$ cat src/rtl/alu_seq_pkg.sv
// Shared types and constants for the ALU sequencer: FSM states, opcodes and
// the queued command word layout.
package alu_seq_pkg;

    typedef enum logic [1:0] {
        S_IDLE    = 2'd0,
        S_ISSUE   = 2'd1,
        S_WAIT    = 2'd2,
        S_CAPTURE = 2'd3
    } state_e;

    localparam logic [1:0] OP_ADD = 2'b00;
    localparam logic [1:0] OP_SUB = 2'b01;
    localparam logic [1:0] OP_MUL = 2'b10;
    localparam logic [1:0] OP_DIV = 2'b11;

    localparam int CMD_W = 66;

    localparam logic [63:0] SENTINEL_DEF = 64'hFFF8_0000_DEAD_BEEF;

    typedef struct packed {
        logic [1:0]  op;
        logic [31:0] b;
        logic [31:0] a;
    } cmd_t;

endpackage

$ cat src/rtl/alu_seq_fifo.sv
// Synchronous command FIFO; a push into a full FIFO is taken only when a pop
// frees a slot in the same cycle.
module alu_seq_fifo #(
    parameter int WIDTH = 66,
    parameter int DEPTH = 4,
    localparam int AW = $clog2(DEPTH),
    localparam int CW = AW + 1
) (
    input  logic             clk,
    input  logic             rst,
    input  logic             push,
    input  logic [WIDTH-1:0] wdata,
    input  logic             pop,
    output logic [WIDTH-1:0] rdata,
    output logic             full,
    output logic             empty,
    output logic [CW-1:0]    count
);

    logic [WIDTH-1:0] mem_q [DEPTH];
    logic [WIDTH-1:0] mem_d [DEPTH];
    logic [AW-1:0]    wr_ptr_q, wr_ptr_d;
    logic [AW-1:0]    rd_ptr_q, rd_ptr_d;
    logic [CW-1:0]    count_q, count_d;
    logic             do_push, do_pop;

    assign full    = (count_q == CW'(DEPTH));
    assign empty   = (count_q == '0);
    assign count   = count_q;
    assign rdata   = mem_q[rd_ptr_q];
    assign do_pop  = pop && !empty;
    assign do_push = push && (!full || do_pop);

    always_comb begin
        mem_d    = mem_q;
        wr_ptr_d = wr_ptr_q;
        rd_ptr_d = rd_ptr_q;
        count_d  = count_q;
        if (do_push) begin
            mem_d[wr_ptr_q] = wdata;
            wr_ptr_d        = wr_ptr_q + 1'b1;
        end
        if (do_pop) begin
            rd_ptr_d = rd_ptr_q + 1'b1;
        end
        if (do_push && !do_pop) begin
            count_d = count_q + 1'b1;
        end else if (do_pop && !do_push) begin
            count_d = count_q - 1'b1;
        end
    end

    always_ff @(posedge clk or posedge rst) begin
        if (rst) begin
            mem_q    <= '{default: '0};
            wr_ptr_q <= '0;
            rd_ptr_q <= '0;
            count_q  <= '0;
        end else begin
            mem_q    <= mem_d;
            wr_ptr_q <= wr_ptr_d;
            rd_ptr_q <= rd_ptr_d;
            count_q  <= count_d;
        end
    end

endmodule

$ cat src/rtl/alu_seq_ctrl.sv
// Sequencer feeding queued SPI commands to the multi-cycle FP ALU, one at a time.
// Optional performance counters are built when ALU_SEQ_PERF_CNT_EN is defined.
//
// state   | meaning
// IDLE    | waiting for a queued command; pops the head into the ALU operand regs
// ISSUE   | alu_start pulse, wait counter cleared
// WAIT    | counting cycles until alu_done or the timeout terminal count
// CAPTURE | latched result moved to alu_results with a result_valid pulse
module alu_seq_ctrl
    import alu_seq_pkg::*;
#(
    parameter int          DEPTH    = 4,
    parameter int          TIMEOUT  = 255,
    parameter logic [63:0] SENTINEL = SENTINEL_DEF,
    localparam int         PW       = $clog2(DEPTH) + 1
) (
    input  logic          clk,
    input  logic          rst,
    input  logic          op_valid,
    input  logic [31:0]   operand1,
    input  logic [31:0]   operand2,
    input  logic [1:0]    opcode,
    output logic          alu_start,
    output logic [31:0]   alu_a,
    output logic [31:0]   alu_b,
    output logic [1:0]    alu_op,
    input  logic          alu_done,
    input  logic [63:0]   alu_result,
    output logic [63:0]   alu_results,
    output logic          result_valid,
    output logic          busy,
    output logic [PW-1:0] pending,
    output logic          overflow_err,
    output logic          timeout_err,
    input  logic          err_clr
`ifdef ALU_SEQ_PERF_CNT_EN
    ,
    output logic [15:0]   ops_done_cnt,
    output logic [7:0]    last_latency
`endif
);

    localparam int CNT_W = $clog2(TIMEOUT + 1);

    state_e            state_q, state_d;
    logic [CNT_W-1:0]  cnt_q, cnt_d;
    logic [31:0]       a_q, a_d, b_q, b_d;
    logic [1:0]        op_q, op_d;
    logic [63:0]       latch_q, latch_d;
    logic [63:0]       results_q, results_d;
    logic              rv_q, rv_d;
    logic              ovf_q, ovf_d;
    logic              to_q, to_d;
    logic              to_set;

    logic              fifo_pop, fifo_full, fifo_empty;
    logic [CMD_W-1:0]  fifo_rdata;
    cmd_t              head;

    assign head = cmd_t'(fifo_rdata);

    alu_seq_fifo #(
        .WIDTH(CMD_W),
        .DEPTH(DEPTH)
    ) u_fifo (
        .clk  (clk),
        .rst  (rst),
        .push (op_valid),
        .wdata({opcode, operand2, operand1}),
        .pop  (fifo_pop),
        .rdata(fifo_rdata),
        .full (fifo_full),
        .empty(fifo_empty),
        .count(pending)
    );

    assign fifo_pop = (state_q == S_IDLE) && !fifo_empty;

    always_comb begin
        state_d   = state_q;
        cnt_d     = cnt_q;
        a_d       = a_q;
        b_d       = b_q;
        op_d      = op_q;
        latch_d   = latch_q;
        results_d = results_q;
        rv_d      = 1'b0;
        to_set    = 1'b0;
        unique case (state_q)
            S_IDLE: begin
                if (!fifo_empty) begin
                    a_d     = head.a;
                    b_d     = head.b;
                    op_d    = head.op;
                    state_d = S_ISSUE;
                end
            end
            S_ISSUE: begin
                cnt_d   = '0;
                state_d = S_WAIT;
            end
            S_WAIT: begin
                cnt_d = cnt_q + 1'b1;
                // done on the terminal-count cycle still counts as a completion
                if (alu_done) begin
                    latch_d = alu_result;
                    state_d = S_CAPTURE;
                end else if (cnt_q == CNT_W'(TIMEOUT - 1)) begin
                    results_d = SENTINEL;
                    rv_d      = 1'b1;
                    to_set    = 1'b1;
                    state_d   = S_IDLE;
                end
            end
            S_CAPTURE: begin
                results_d = latch_q;
                rv_d      = 1'b1;
                state_d   = S_IDLE;
            end
            default: state_d = S_IDLE;
        endcase
    end

    // a flag being set outranks a simultaneous clear
    assign ovf_d = (op_valid && fifo_full && !fifo_pop) ? 1'b1 : (err_clr ? 1'b0 : ovf_q);
    assign to_d  = to_set ? 1'b1 : (err_clr ? 1'b0 : to_q);

    always_ff @(posedge clk or posedge rst) begin
        if (rst) begin
            state_q   <= S_IDLE;
            cnt_q     <= '0;
            a_q       <= '0;
            b_q       <= '0;
            op_q      <= '0;
            latch_q   <= '0;
            results_q <= '0;
            rv_q      <= 1'b0;
            ovf_q     <= 1'b0;
            to_q      <= 1'b0;
        end else begin
            state_q   <= state_d;
            cnt_q     <= cnt_d;
            a_q       <= a_d;
            b_q       <= b_d;
            op_q      <= op_d;
            latch_q   <= latch_d;
            results_q <= results_d;
            rv_q      <= rv_d;
            ovf_q     <= ovf_d;
            to_q      <= to_d;
        end
    end

    assign alu_start    = (state_q == S_ISSUE);
    assign alu_a        = a_q;
    assign alu_b        = b_q;
    assign alu_op       = op_q;
    assign alu_results  = results_q;
    assign result_valid = rv_q;
    assign busy         = (state_q != S_IDLE) || !fifo_empty;
    assign overflow_err = ovf_q;
    assign timeout_err  = to_q;

`ifdef ALU_SEQ_PERF_CNT_EN
    logic [15:0] ops_q, ops_d;
    logic [7:0]  lat_q, lat_d;

    always_comb begin
        ops_d = ops_q;
        lat_d = lat_q;
        if (state_q == S_CAPTURE && ops_q != 16'hFFFF) begin
            ops_d = ops_q + 16'd1;
        end
        if (state_q == S_WAIT && alu_done) begin
            lat_d = 8'(cnt_q);
        end
    end

    always_ff @(posedge clk or posedge rst) begin
        if (rst) begin
            ops_q <= '0;
            lat_q <= '0;
        end else begin
            ops_q <= ops_d;
            lat_q <= lat_d;
        end
    end

    assign ops_done_cnt = ops_q;
    assign last_latency = lat_q;
`endif

endmodule
$ cat config.mk
export PLATFORM = ihp-sg13g2
export DESIGN_NAME = alu_seq_ctrl
export DESIGN_NICKNAME = d
export VERILOG_FILES = /design/src/rtl/alu_seq_pkg.sv /design/src/rtl/alu_seq_fifo.sv /design/src/rtl/alu_seq_ctrl.sv
export SDC_FILE = /design/constraint.sdc
export NUM_CORES = 1
export LEC_CHECK = 0
export BUFFER_PORTS_ARGS = -buffer_cell sg13g2_buf_2
export CORE_MARGIN = 30
export CORE_UTILIZATION = 35
export DETAILED_ROUTE_END_ITERATION = 10
export SLEW_MARGIN = 15
export SYNTH_ARGS = -nofsm -noshare
export SYNTH_HDL_FRONTEND = slang
export SYNTH_HIERARCHICAL = 1
export SYNTH_SLANG_ARGS = --single-unit
$ cat constraint.sdc
create_clock -name clk -period 7.8 [get_ports clk]
set_input_delay 1.56 -clock clk [delete_from_list [all_inputs] [get_ports clk]]
set_output_delay 1.56 -clock clk [all_outputs]
set_load 0.02 [all_outputs]
======== Word-level counts from Yosys, hierarchy flattened ========
Index checks and enable logic that the tools add are counted.
storage, ports and cells
  bits in writable memories ............... 0
  output and inout port bits .............. 138
  logic and storage cells ................. 87
  register bits after elaboration ......... 478
  memories ................................ 0
  memory bits (read-only) ................. 0
  latch bits .............................. 0
operators by class
  divide/modulo/power cells ............... 0
  $lt $le $gt $ge ......................... 3
  bitwise operators ....................... 3
  $mul .................................... 0
  shifts and indexed selects .............. 0
  reductions and logical operators ........ 27
  multiplexer cells ....................... 23
  add/subtract/negate cells ............... 5
  equal/unequal tests ..................... 9
operators with widths
  operator                                      count
  bitwise mux 264 bit                           1
  two-way mux 66 bit                            3
  binary-select mux 66 bit (select 2 bit)       1
  demux 66 bit (select 2 bit)                   1
  two-way mux 64 bit                            2
  one-hot mux 64 bit (2 select lines)           1
  one-hot mux 8 bit (2 select lines)            1
  nonzero test 2 bit                            6
  adder 8 x 1 -> 8 bit, second input constant   1
  == test 8 bit, second input constant          1
  logical AND 1 bit                             8
  one-hot mux 2 bit (4 select lines)            1
  >= comparator 3 bit, second input constant    2
  two-way mux 1 bit                             6
  two-way mux 2 bit                             3
  two-way mux 3 bit                             2
  inequality test 2 bit, second input constant  3
  inverter 2 -> 3 bit                           2
  AND reduction 2 bit                           3
  zero test 1 bit                               5
  adder 2 x 1 -> 2 bit, second input constant   2
  == test 2 bit, second input constant          2
  adder 3 x 1 -> 3 bit, second input constant   1
  == test 3 bit, second input constant          1
  10 further kinds                              11

======== Depth between registers and ports, before layout ========
Gate-level depths: netlist (run 1).
  depth in word-level cells ............... 10
  depth in mapped cells ................... 14

======== By module ========
The synthesis (run 1) kept the hierarchy.
by module, submodules not included
  module        times used  area each (µm²)  cells each
  alu_seq_fifo  1           22362.5          694
  alu_seq_ctrl  1           15816.9          684

======== Least setup slack after synthesis (run 1) ========
OpenSTA, ideal clock, no wires.
  path type ............................... input port to flip-flop
  from .................................... input port op_valid
  to ...................................... register u_fifo/mem_q[154] (netlist name)
  arrival time ............................ 2274 ps
  required time ........................... 7678 ps
  path slack .............................. 5404 ps
  setup time .............................. 122 ps
  cell stages on the path ................. 8
  cells stage by stage .................... buf_8 > nand2_1 > a21oi_2 > nor2b_2 > buf_8 > buf_16 > buf_16 > mux2_1
between the ends
  cells in the longest elaborated chain, start to end .. 1
ends and longest elaborated chain
  item                  RTL line            text
  start, declared       alu_seq_ctrl.sv:19  input logic op_valid,
  logical AND 1 bit     alu_seq_fifo.sv:32  assign do_push = push && (!full || do_pop);
  end signal, assigned  alu_seq_fifo.sv:60  mem_q <= mem_d;
  end, declared         alu_seq_fifo.sv:20  logic [WIDTH-1:0] mem_q [DEPTH];
No other way between the ends.
A chain may end at the register's enable or synchronous reset.

======== Worst setup path after layout (run 1) ========
  from .................................... input port op_valid
  to ...................................... register u_fifo/mem_q[212] (netlist name)
Same word-level chain as after synthesis.

==> results of run 1 <==
[stage by stage]
step                util, %  setup slack [ps]  cells  power, mW  hold WS (ps)
floorplan                 -              1460   1378       7.65           270
global placement       37.0              4220   1750       8.28           282
detailed placement     37.0              4170   1750       8.35           291
CTS                    40.4              4560   1832       10.6           303
global route           40.4              4490   1832       11.0           320
finish                 40.4              4560   1832       10.6           301
[worst max-delay path: stages]
cell and delay (ps):
buf_2 70, buf_1 150, nor2b_1 160, nand3b_1 280, buf_1 200, buf_1 180
buf_1 230, buf_1 220, buf_1 230, mux2_1 180
[layout make-up]
class	instances	area share (%)
clock buffers	81	8.38
clock inverters	1	0.0166
inverters	7	0.0994
multi-input cells	789	29.1
flip-flops and latches	478	53.4
repair buffers	476	9.01
[layer usage]
| metal | track usage (%) | routed length, um | vias to the layer above |
|---|---|---|---|
| Metal3 | 11.6 | 38400 | 88 |
| Metal5 | 0 | 3 | - |
| Metal2 | 14.2 | 37200 | 5982 |
| Metal1 | - | - | 6361 |
| Metal4 | 0 | 382 | 2 |
[cell families (layout without fill, tap and decap cells)]
group	after synthesis	after routing	share of synthesized area, %
buffers and inverters	111	565	5.31
AND/OR/NAND/NOR	168	168	3.83
AO/OA/AOI/OAI	155	155	3.97
XOR/XNOR	6	6	0.228
flip-flops	478	478	61.3
multiplexers	460	460	25.3
[state kept, by name, indices dropped and copies added, names as in the netlist]
signal,cells
state_q,2
overflow_err,1
u_fifo/rd_ptr_q,2
result_valid,1
timeout_err,1
alu_a,32
latch_q,64
cnt_q,8
u_fifo/wr_ptr_q,2
u_fifo/count,3
u_fifo/mem_q,264
alu_results,64
alu_b,32
alu_op,2
[worst paths after layout]
path,endpoint,cells past startpoint,start
setup / recovery,u_fifo/mem_q[212],10,op_valid
hold / removal,u_fifo/wr_ptr_q[0],1,u_fifo/wr_ptr_q[0]
setup reg to reg,u_fifo/mem_q[212],11,u_fifo/count[0]
hold reg to reg,u_fifo/wr_ptr_q[0],1,u_fifo/wr_ptr_q[0]
max in group asynchronous,u_fifo/mem_q[109],9,rst
min in group asynchronous,u_fifo/mem_q[136],2,rst
[placed cells by master (no fill, tap or decap), drive strengths merged, types with 2 or more instances in the layout]
cell / Yosys / layout
nand3: 8 / 8
xnor2: 3 / 3
nor3: 6 / 6
inv: 7 / 8
o21ai: 82 / 82
nand2b: 6 / 6
xor2: 3 / 3
or2: 37 / 37
nand3b: 6 / 6
or4: 4 / 4
a22oi: 27 / 27
and3: 2 / 2
and2: 7 / 7
buf: 104 / 557
a21oi: 46 / 46
nor2b: 6 / 6
mux2: 394 / 394
dfrbpq: 478 / 478
mux4: 66 / 66
nand2: 38 / 38
nor2: 45 / 45
[where the power goes]
| group | switching (mW) | internal, mW |
|---|---|---|
| registers | 0.456 | 5.01 |
| clock network | 0.755 | 1.51 |
| logic | 1.25 | 1.59 |
==> results.md, run 1 <==
- Root Buffer: buf_16
- Htree depth: 4
- Ys flop type: dfrbpq_1
- Cells after Synth: around 1400
- Post-CTS setup buffer count: 0
- Router iterations before antenna repair: 4
- First-pass GRT wire length: between 100000 and 150000 um
- Chip Height: approximately 400 um
- Layout cell share with drive strength beyond 1: about a fifth
- Final Hold Fails: 0
- Multi-input logic area: around 0.013 mm^2
- WL per Instance: roughly 41 um
- Rows: 87
- Final instance area: 0.0438 mm^2
- Max-fanout violation count: 1
- Initial antenna violation count: 0
- Post-Route WL: 76000 um
- Initial Util: 35.2%
- Sum Neg Setup Slack: 0 ps
- Leakage: 4410 nW
- Slew HR: approximately four fifths
- Run status: finished, violations left
- Critical path class: input port to flip-flop
- Final Net Count: ~2000
- Drt initial violations: 468
- DRC errors left: 0
- Max-slew violations: 0
- CTS Hold Bufs: 0
- Worst Path Max Fanout: 8
- RSZ-0062 raised after global routing: no
- Tmin final: 3240 ps
- Final period util: about two fifths
- Die Wd: 390 um
- Final setup vio count: 0
- Placed cell areas: 0.0401 mm^2
- Synth Warn #: 4
- Max Cap Viol: 0
- CP arrival: 3460 ps
- Post-route ant nets: 0
- Critical path launch point type: input port
- Most numerous cell in the Yosys netlist: dfrbpq_1
- Area leader, netlist: dfrbpq_1
- FF-to-FF setup slack: approximately 5000 ps
- Top cells by area, synth: dfrbpq_1, mux2_1, mux4_1, buf_16, o21ai_1
- Core Box Area: roughly 0.11 mm^2
- Clk sinks: 478
- Total grt overflow: 0
- Vias: about 12000
- Post-CTS sizing: 0
- Clock Skew: 41.0 ps
- Failing checks: fanout limit
- Fillcell total: 6185
- FF+latch count, synth: 478
- Post-synth top cells: dfrbpq_1, mux2_1, o21ai_1, mux4_1, nor2_1
- Vias in the first global route: 14011
- Critical path required time: ~8000 ps
- TritonCTS clock tree: done
- Endpoint class of the critical path: flip-flop
- CTS buffer count: 77
- P&R area growth vs syn: 14.8%
- Tap Count: 0
- Reg clk slew, reported paths: 20 ps
- HPWL Detailed: 58200 um
- Post-synth top area share: 61.3%
- Full die area: 0.152 mm^2
- Synthesized Nets: ~1500
- Clk Latency, worst-skew pair: roughly 350 ps
- Storage cell area: 0.0234 mm^2
- Unique cell type count in the Yosys netlist: 35
- GRT Total Usage: 6.40%
- Syn avg cell area: around 28 um^2
- Gpl congestion: 0.568
- Peak VDD IR: ~2800 uV
- Total I/O pin count: approximately 270
- Power per cell area: 241 mW/mm^2
- Seq/Total Area, Yosys: 61.3%
- Count of buffers from port buffering: ~270
- FMAX: between 300 and 400 MHz
- Clk buf depth: 3
- Mapped Area: 0.0382 mm^2
- Worst Max-Slew Pin Slew: 480 ps
- Avg Vias per Cell: 6.79
- Largest net degree at the start of global routing: 17
- Worst hold path type: flip-flop to flip-flop
- Inserted Diodes: 0
(Power assumes the default switching activity.)
==> run 2, diff against run 1 <==
ABC_AREA = 1   (was not set)
clock period = 3 ns   (was 7.8 ns; I/O delays follow)
==> run 2 against run 1 <==
Against the previous run: the run still ends with fanout limit unresolved; die area grew 1.4%; clock-buffer cell count is the same; combinational power grew 140%; clock power grew to 2.6 times the previous value; largest cell class unchanged.
==> results.md, run 2 <==
- Router iterations before antenna repair: 5 (+1)
- Max Cap Viol: 0 (unchanged)
- Switching Power: 7.10 mW (+190%)
- Crit-path cells: nor2_2 > nand2_1 > inv_1 > nor3_1 > inv_1 > nand3_1 > nand2_2 > inv_4 > nand3_1 > buf_2 > buf_1 > buf_1 > o21ai_1
- Clk Latency, worst-skew pair: 340 ps (about the same)
- Seq/Total Area, Yosys: 60.3% (-1.0 points)
- Post-CTS setup buffer count: 0 (unchanged)
- Final hold slack: 284 ps (-16.7 ps)
- Initial antenna violation count: 0 (unchanged)
- Endpoint class of the critical path: flip-flop
- Slew HR: 79.1% (-1.7 points)
- Full die area: 0.154 mm^2 (+1.4%)
- Post-synth top area share: 60.3% (-1.0 points)
- Ys flop type: dfrbpq_1
- Gpl congestion: 0.588 (+3.5%)
- Drt initial violations: 791 (+69%)
- Clock Skew: 35.1 ps (-5.92 ps)
- GRT Total Usage: 6.91% (+0.51 points)
- Critical path launch point: u_fifo/count[0]
- FF-to-FF setup slack: 620 ps (-4530 ps)
- R2R depth: 13 (+2)
- P&R area growth vs syn: 14.9%
- Total I/O pin count: 273 (unchanged)
- Clk buf depth: 3 (unchanged)
- R2R Path Start: u_fifo/count[0]
- Sw Share: 26.7% (+3.4 points)
- Peak VDD IR: 17700 uV (+520%)
- Total grt overflow: 0 (unchanged)
- Vias: 15889 (+28%)
- Final setup vio count: 0 (unchanged)
- Internal power: 19.5 mW (+140%)
- Max-fanout violation count: 1 (unchanged)
- Post-route ant nets: 0 (unchanged)
- Clock share of power: 22.2% (+0.8 points)
- Critical path launch point type: flip-flop
- RR Endpoint: u_fifo/mem_q[66]
- First-pass GRT wire length: 125000 um (+12%)
- Post-synth top cells: nand2_1, dfrbpq_1, o21ai_1, a21oi_1, inv_1
- Cells after Synth: 2064 (+50%)
- Critical path class: flip-flop to flip-flop
- Max reg flops: 264 (unchanged)
- Vias in the first global route: 17075 (+22%)
- Seq pwr share: 52.1% (+0.4 points)
- Core Box Area: 0.111 mm^2 (+2.0%)
- Area leader, netlist: dfrbpq_1
- Combinational power share: 25.7% (-1.2 points)
- Tap Count: 0 (unchanged)
- Run status: finished, violations left
- Post-CTS sizing: 0 (unchanged)
- Sum Neg Setup Slack: 0 ps (unchanged)
- Root Buffer: buf_16
- CP arrival: 2570 ps (-890 ps)
- Post-Route WL: 83600 um (+10%)
- FMAX: ~420 MHz
- Mapped Area: 0.0388 mm^2 (+1.7%)
- Die Wd: 393 um (+0.70%)
- Layout cell share with drive strength beyond 1: 17.3% (-3.3 points)
- CTS buffer count: 77 (unchanged)
- Hold Crit Depth: 2 (+1)
- CTS Hold Bufs: 0 (unchanged)
- Worst Max-Slew Pin Slew: 523 ps (+43.4 ps)
- Initial Util: 35.1% (-0.12 points)
- RSZ-0062 raised after global routing: no
- Synth Warn #: 4 (unchanged)
- Final Net Count: 2693 (+37%)
- Avg Vias per Cell: 6.20 (-8.6%)
- TritonCTS clock tree: done
- Largest reg by FF count: u_fifo/mem_q
- Worst hold path type: flip-flop to flip-flop
- Critical path required time: 3190 ps (-4830 ps)
- Tmin final: 2380 ps
- Count of buffers from port buffering: 272 (unchanged)
- Crit-path max cell delay: 420 ps (+140 ps)
- Unique cell type count in the Yosys netlist: 28 (-20%)
- Rows: 88 (+1.1%)
- Chip Height: 393 um (+0.70%)
- Leakage: 4430 nW (+0.48%)
- Power per cell area: 595 mW/mm^2 (+150%)
- Max-slew violations: 0 (unchanged)
- Top cells by area, synth: dfrbpq_1, nand2_1, o21ai_1, mux2_1, buf_8
- Inserted Diodes: 0 (unchanged)
- FF+latch count, synth: 478 (unchanged)
- WL per Instance: 32.7 um (-21%)
- Htree depth: 4 (unchanged)
- Most numerous cell in the Yosys netlist: nand2_1
- Slowest stage cell, crit path: nand3_1
- Worst Path Max Fanout: 8 (unchanged)
- Largest net degree at the start of global routing: 17 (unchanged)
- DRC errors left: 0 (unchanged)
- Commonest non-fill, non-tap cells in the layout: nand2_1, dfrbpq_1, o21ai_1, buf_2, buf_1
- Final period util: 79.5%
- Critical path capture point: u_fifo/mem_q[66]
- Final Hold Fails: 0 (unchanged)
- HPWL Detailed: 65500 um (+12%)
- Failing checks: fanout limit
- Commonest non-fill, non-tap cell in the layout: nand2_1
- Reg clk slew, reported paths: 30 ps (about the same)
- Synthesized Nets: 2199 (+45%)
- Clk sinks: 478 (unchanged)
- Syn avg cell area: 18.8 um^2 (-32%)
-- run 2: layout make-up --
type	instances	area [um^2]
Inverter	115	642
Fill cell	6668	66000
Multi-Input combinational cell	1327	12200
Clock inverter	1	7.26
Timing Repair Buffer	559	4620
Clock buffer	81	3670
Sequential cell	478	23400
-- run 2: logic make-up after synthesis --
family          synth area share (%)
mux                             4.95
simple gates                    14.5
buf+inv                         8.12
flops                           60.3
compound gates                  12.0
xor+xnor                       0.150
-- run 2: through the flow --
| step | power (mW) | std cells | util [%] | worst slack (ps) | area [um^2] |
|---|---|---|---|---|---|
| CTS | 26.7 | 2561 | 40.3 | 593 | 44600 |
| floorplan | 18.8 | 2064 | - | 412 | 38800 |
| global route | 27.9 | 2561 | 40.3 | 162 | 44600 |
| finish | 26.6 | 2561 | 40.3 | 616 | 44600 |
| global placement | 20.5 | 2479 | 37.0 | 733 | 40900 |
| detailed placement | 20.7 | 2479 | 37.0 | 596 | 40900 |
-- run 2: worst max-delay path, delay by kind of cell (launching register included) --
kind                   cells  cell delay, ps
flip-flops                 1             220
AND/OR/NAND/NOR            6            1120
AO/OA/AOI/OAI              1             110
buffers and inverters      6             770
-- run 2: routing by layer --
layer,up-vias,track usage [%],share of wire [%],wire [um]
Metal1,8215,-,-,-
Metal2,7473,14.9,47,39500
Metal3,199,12.8,51,43000
Metal4,2,0.0624,1.3,1110
Metal5,-,0,0.0072,6
-- run 2: worst min-delay path by stage --
stage,end,slack [ps],startpoint
floorplan,u_fifo/mem_q[66],270,u_fifo/mem_q[66]
global placement,alu_results[5],280,alu_results[5]
CTS,alu_results[7],290,alu_results[7]
detailed placement,alu_results[7],280,alu_results[7]
global route,u_fifo/mem_q[217],300,u_fifo/mem_q[217]
finish,alu_results[35],280,alu_results[35]
-- run 2: power groups by stage --
stage / Combinational, mW / Clock [mW] / Sequential (mW)
after floorplan: 4.70 / 0 / 14.1
after global placement: 6.71 / 0 / 13.8
after detailed placement: 6.84 / 0 / 13.9
after CTS: 6.90 / 5.94 / 13.9
after global routing: 7.63 / 6.18 / 14.1
final: 6.83 / 5.88 / 13.8
==> run 3, diff against run 2 <==
clock period = 2.5 ns   (was 3 ns; I/O delays follow)
==> run 3 against run 2 <==
Against the previous run: the run still ends with fanout limit unresolved; sequential power is 20% higher; critical path depth stayed put; maximum frequency is 23% higher; first-iteration DRC count is 11% lower; global-route usage is 0.12 points lower; total power is 20% higher; die area stayed put; hold slack worse by 0.61 ps; clock-buffer cell count stayed put; highest routed layer is now Metal4.
==> results.md, run 3 (synthesis results as in run 2) <==
- Seq pwr share: 52.1% (about the same)
- Final Net Count: 2708 (+0.56%)
- Chip Height: 393 um (unchanged)
- Final WS setup: 559 ps (-57.5 ps)
- Clock Skew: 19.7 ps (-15.4 ps)
- CTS buffer count: 77 (unchanged)
- Power per cell area: 712 mW/mm^2 (+20%)
- Die Wd: 393 um (unchanged)
- Worst Path Max Fanout: 8 (unchanged)
- FMAX: 515 MHz (+23%)
- Largest net degree at the start of global routing: 17 (unchanged)
- Max reg flops: 264 (unchanged)
- Sum Neg Setup Slack: 0 ps (unchanged)
- Commonest non-fill, non-tap cells in the layout: nand2_1, dfrbpq_1, o21ai_1, buf_2, buf_1
- TritonCTS clock tree: done
- Final period util: 77.6% (-1.8 points)
- CP arrival: 2130 ps (-440 ps)
- Peak VDD IR: 12500 uV (-29%)
- Max-slew violations: 0 (unchanged)
- Avg Vias per Cell: 6.12 (-1.3%)
- Critical path required time: 2690 ps (-500 ps)
- Max Cap Viol: 0 (unchanged)
- Endpoint class of the critical path: flip-flop
- Inserted Diodes: 0 (unchanged)
- Sw Share: 26.6% (-0.13 points)
- Max-fanout violation count: 1 (unchanged)
- Critical path launch point type: flip-flop
- Clk sinks: 478 (unchanged)
- Full die area: 0.154 mm^2 (unchanged)
- Worst Max-Slew Pin Slew: 422 ps (-101 ps)
- Run status: finished, violations left
- Switching Power: 8.47 mW (+19%)
- Count of buffers from port buffering: 272 (unchanged)
- Post-CTS sizing: 0 (unchanged)
- Worst hold path type: flip-flop to flip-flop
- CTS Hold Bufs: 0 (unchanged)
- Reg clk slew, reported paths: 30 ps (about the same)
- Largest reg by FF count: u_fifo/mem_q
- Total I/O pin count: 273 (unchanged)
- Slew HR: 83.2% (+4.0 points)
- Initial Util: 35.1% (unchanged)
- Htree depth: 4 (unchanged)
- Critical path class: flip-flop to flip-flop
- Total Power: 31.8 mW (+20%)
- Final setup vio count: 0 (unchanged)
- Vias: 15773 (-0.73%)
- HPWL Detailed: 64200 um (-2.1%)
- P&R area growth vs syn: 15.2%
- Tap Count: 0 (unchanged)
- Clock share of power: 22.1% (about the same)
- Storage cell area: 0.0234 mm^2 (unchanged)
- Clk Latency, worst-skew pair: 340 ps (about the same)
- GRT Total Usage: 6.79% (-0.12 points)
- Vias in the first global route: 17050 (-0.15%)
- Root Buffer: buf_16
- Router iterations before antenna repair: 4 (-1)
- Gpl congestion: 0.585 (-0.53%)
- Fillcell total: 6650 (-0.27%)
- Tmin final: 1940 ps (-443 ps)
- Total grt overflow: 0 (unchanged)
- Core Box Area: 0.111 mm^2 (unchanged)
- Initial antenna violation count: 0 (unchanged)
- Rows: 88 (unchanged)
- Leakage: 4420 nW (-0.23%)
- Final Hold Fails: 0 (unchanged)
- Post-CTS setup buffer count: 0 (unchanged)
- Post-Route WL: 81300 um (-2.8%)
- Layout cell share with drive strength beyond 1: 17.5% (+0.29 points)
- RSZ-0062 raised after global routing: no
- Internal power: 23.4 mW (+20%)
- Multi-input logic area: 0.0122 mm^2 (unchanged)
- Combinational power share: 25.8% (about the same)
- Post-route ant nets: 0 (unchanged)
- Failing checks: fanout limit
- Pre-CTS WS: 540 ps (-56.2 ps)
- First-pass GRT wire length: 123000 um (-1.7%)
- Clk buf depth: 3 (unchanged)
- Drt initial violations: 705 (-11%)
- Commonest non-fill, non-tap cell in the layout: nand2_1
- DRC errors left: 0 (unchanged)
- WL per Instance: 31.5 um (-3.4%)
## run 3: cell count changes in the layout (fill, tap and decap cells not counted)
cell,previous run,this run
buf_1,275,280
buf_2,279,290
buf_4,3,2
## run 3: area by class of cell
cell class | instances | share of cell area (%)
repair buffers | 574 | 10.6
flip-flops and latches | 478 | 52.4
inverters | 115 | 1.44
clock buffers | 81 | 8.21
clock inverters | 1 | 0.0162
multi-input cells | 1327 | 27.4
## run 3: power groups by stage
stage	sequential, mW	clock (mW)	combinational [mW]
floorplan	16.9	0	5.64
global placement	16.6	0	8.02
detailed placement	16.7	0	8.21
CTS	16.6	7.14	8.27
global route	16.8	7.42	9.16
finish	16.6	7.04	8.21
## run 3: through the flow
| stage | hold slack, ps | cells | util, % | instance area (um^2) |
|---|---|---|---|---|
| after CTS | 287 | 2576 | 40.4 | 44700 |
| after global placement | 275 | 2494 | 37.1 | 41000 |
| after global routing | 249 | 2576 | 40.4 | 44700 |
| after detailed placement | 278 | 2494 | 37.1 | 41000 |
| final | 284 | 2576 | 40.4 | 44700 |
| after floorplan | 267 | 2064 | - | 38800 |
## run 3: per-layer routing
layer	wire length, um	track usage (%)	vias to the layer above	share of wire [%]
Metal1	-	-	8244	-
Metal5	0	0	-	0
Metal4	711	0.0190	0	0.87
Metal3	42300	12.8	131	52
Metal2	38200	14.5	7398	47
## run 3: worst paths after layout
path | from | endpoint | slack (ps) | cells after the start
min in group asynchronous | rst | u_fifo/rd_ptr_q[0] | 530 | 3
max | u_fifo/count[2] | u_fifo/mem_q[122] | 560 | 13
max in group asynchronous | rst | alu_results[57] | 1230 | 5
min | latch_q[43] | alu_results[43] | 280 | 2
min reg2reg | latch_q[43] | alu_results[43] | 280 | 2
max reg2reg | u_fifo/count[2] | u_fifo/mem_q[122] | 560 | 13
## run 3: worst max-delay path, stage by stage (launching register included)
cell      delay, ps
dfrbpq_1        220
inv_1            70
nand2_1          60
inv_1            50
nor3_1          130
inv_1            80
nand3_1          90
nand2_2         110
inv_4            50
nand3_1         330
buf_4           210
buf_1           140
buf_1           160
o21ai_1         110
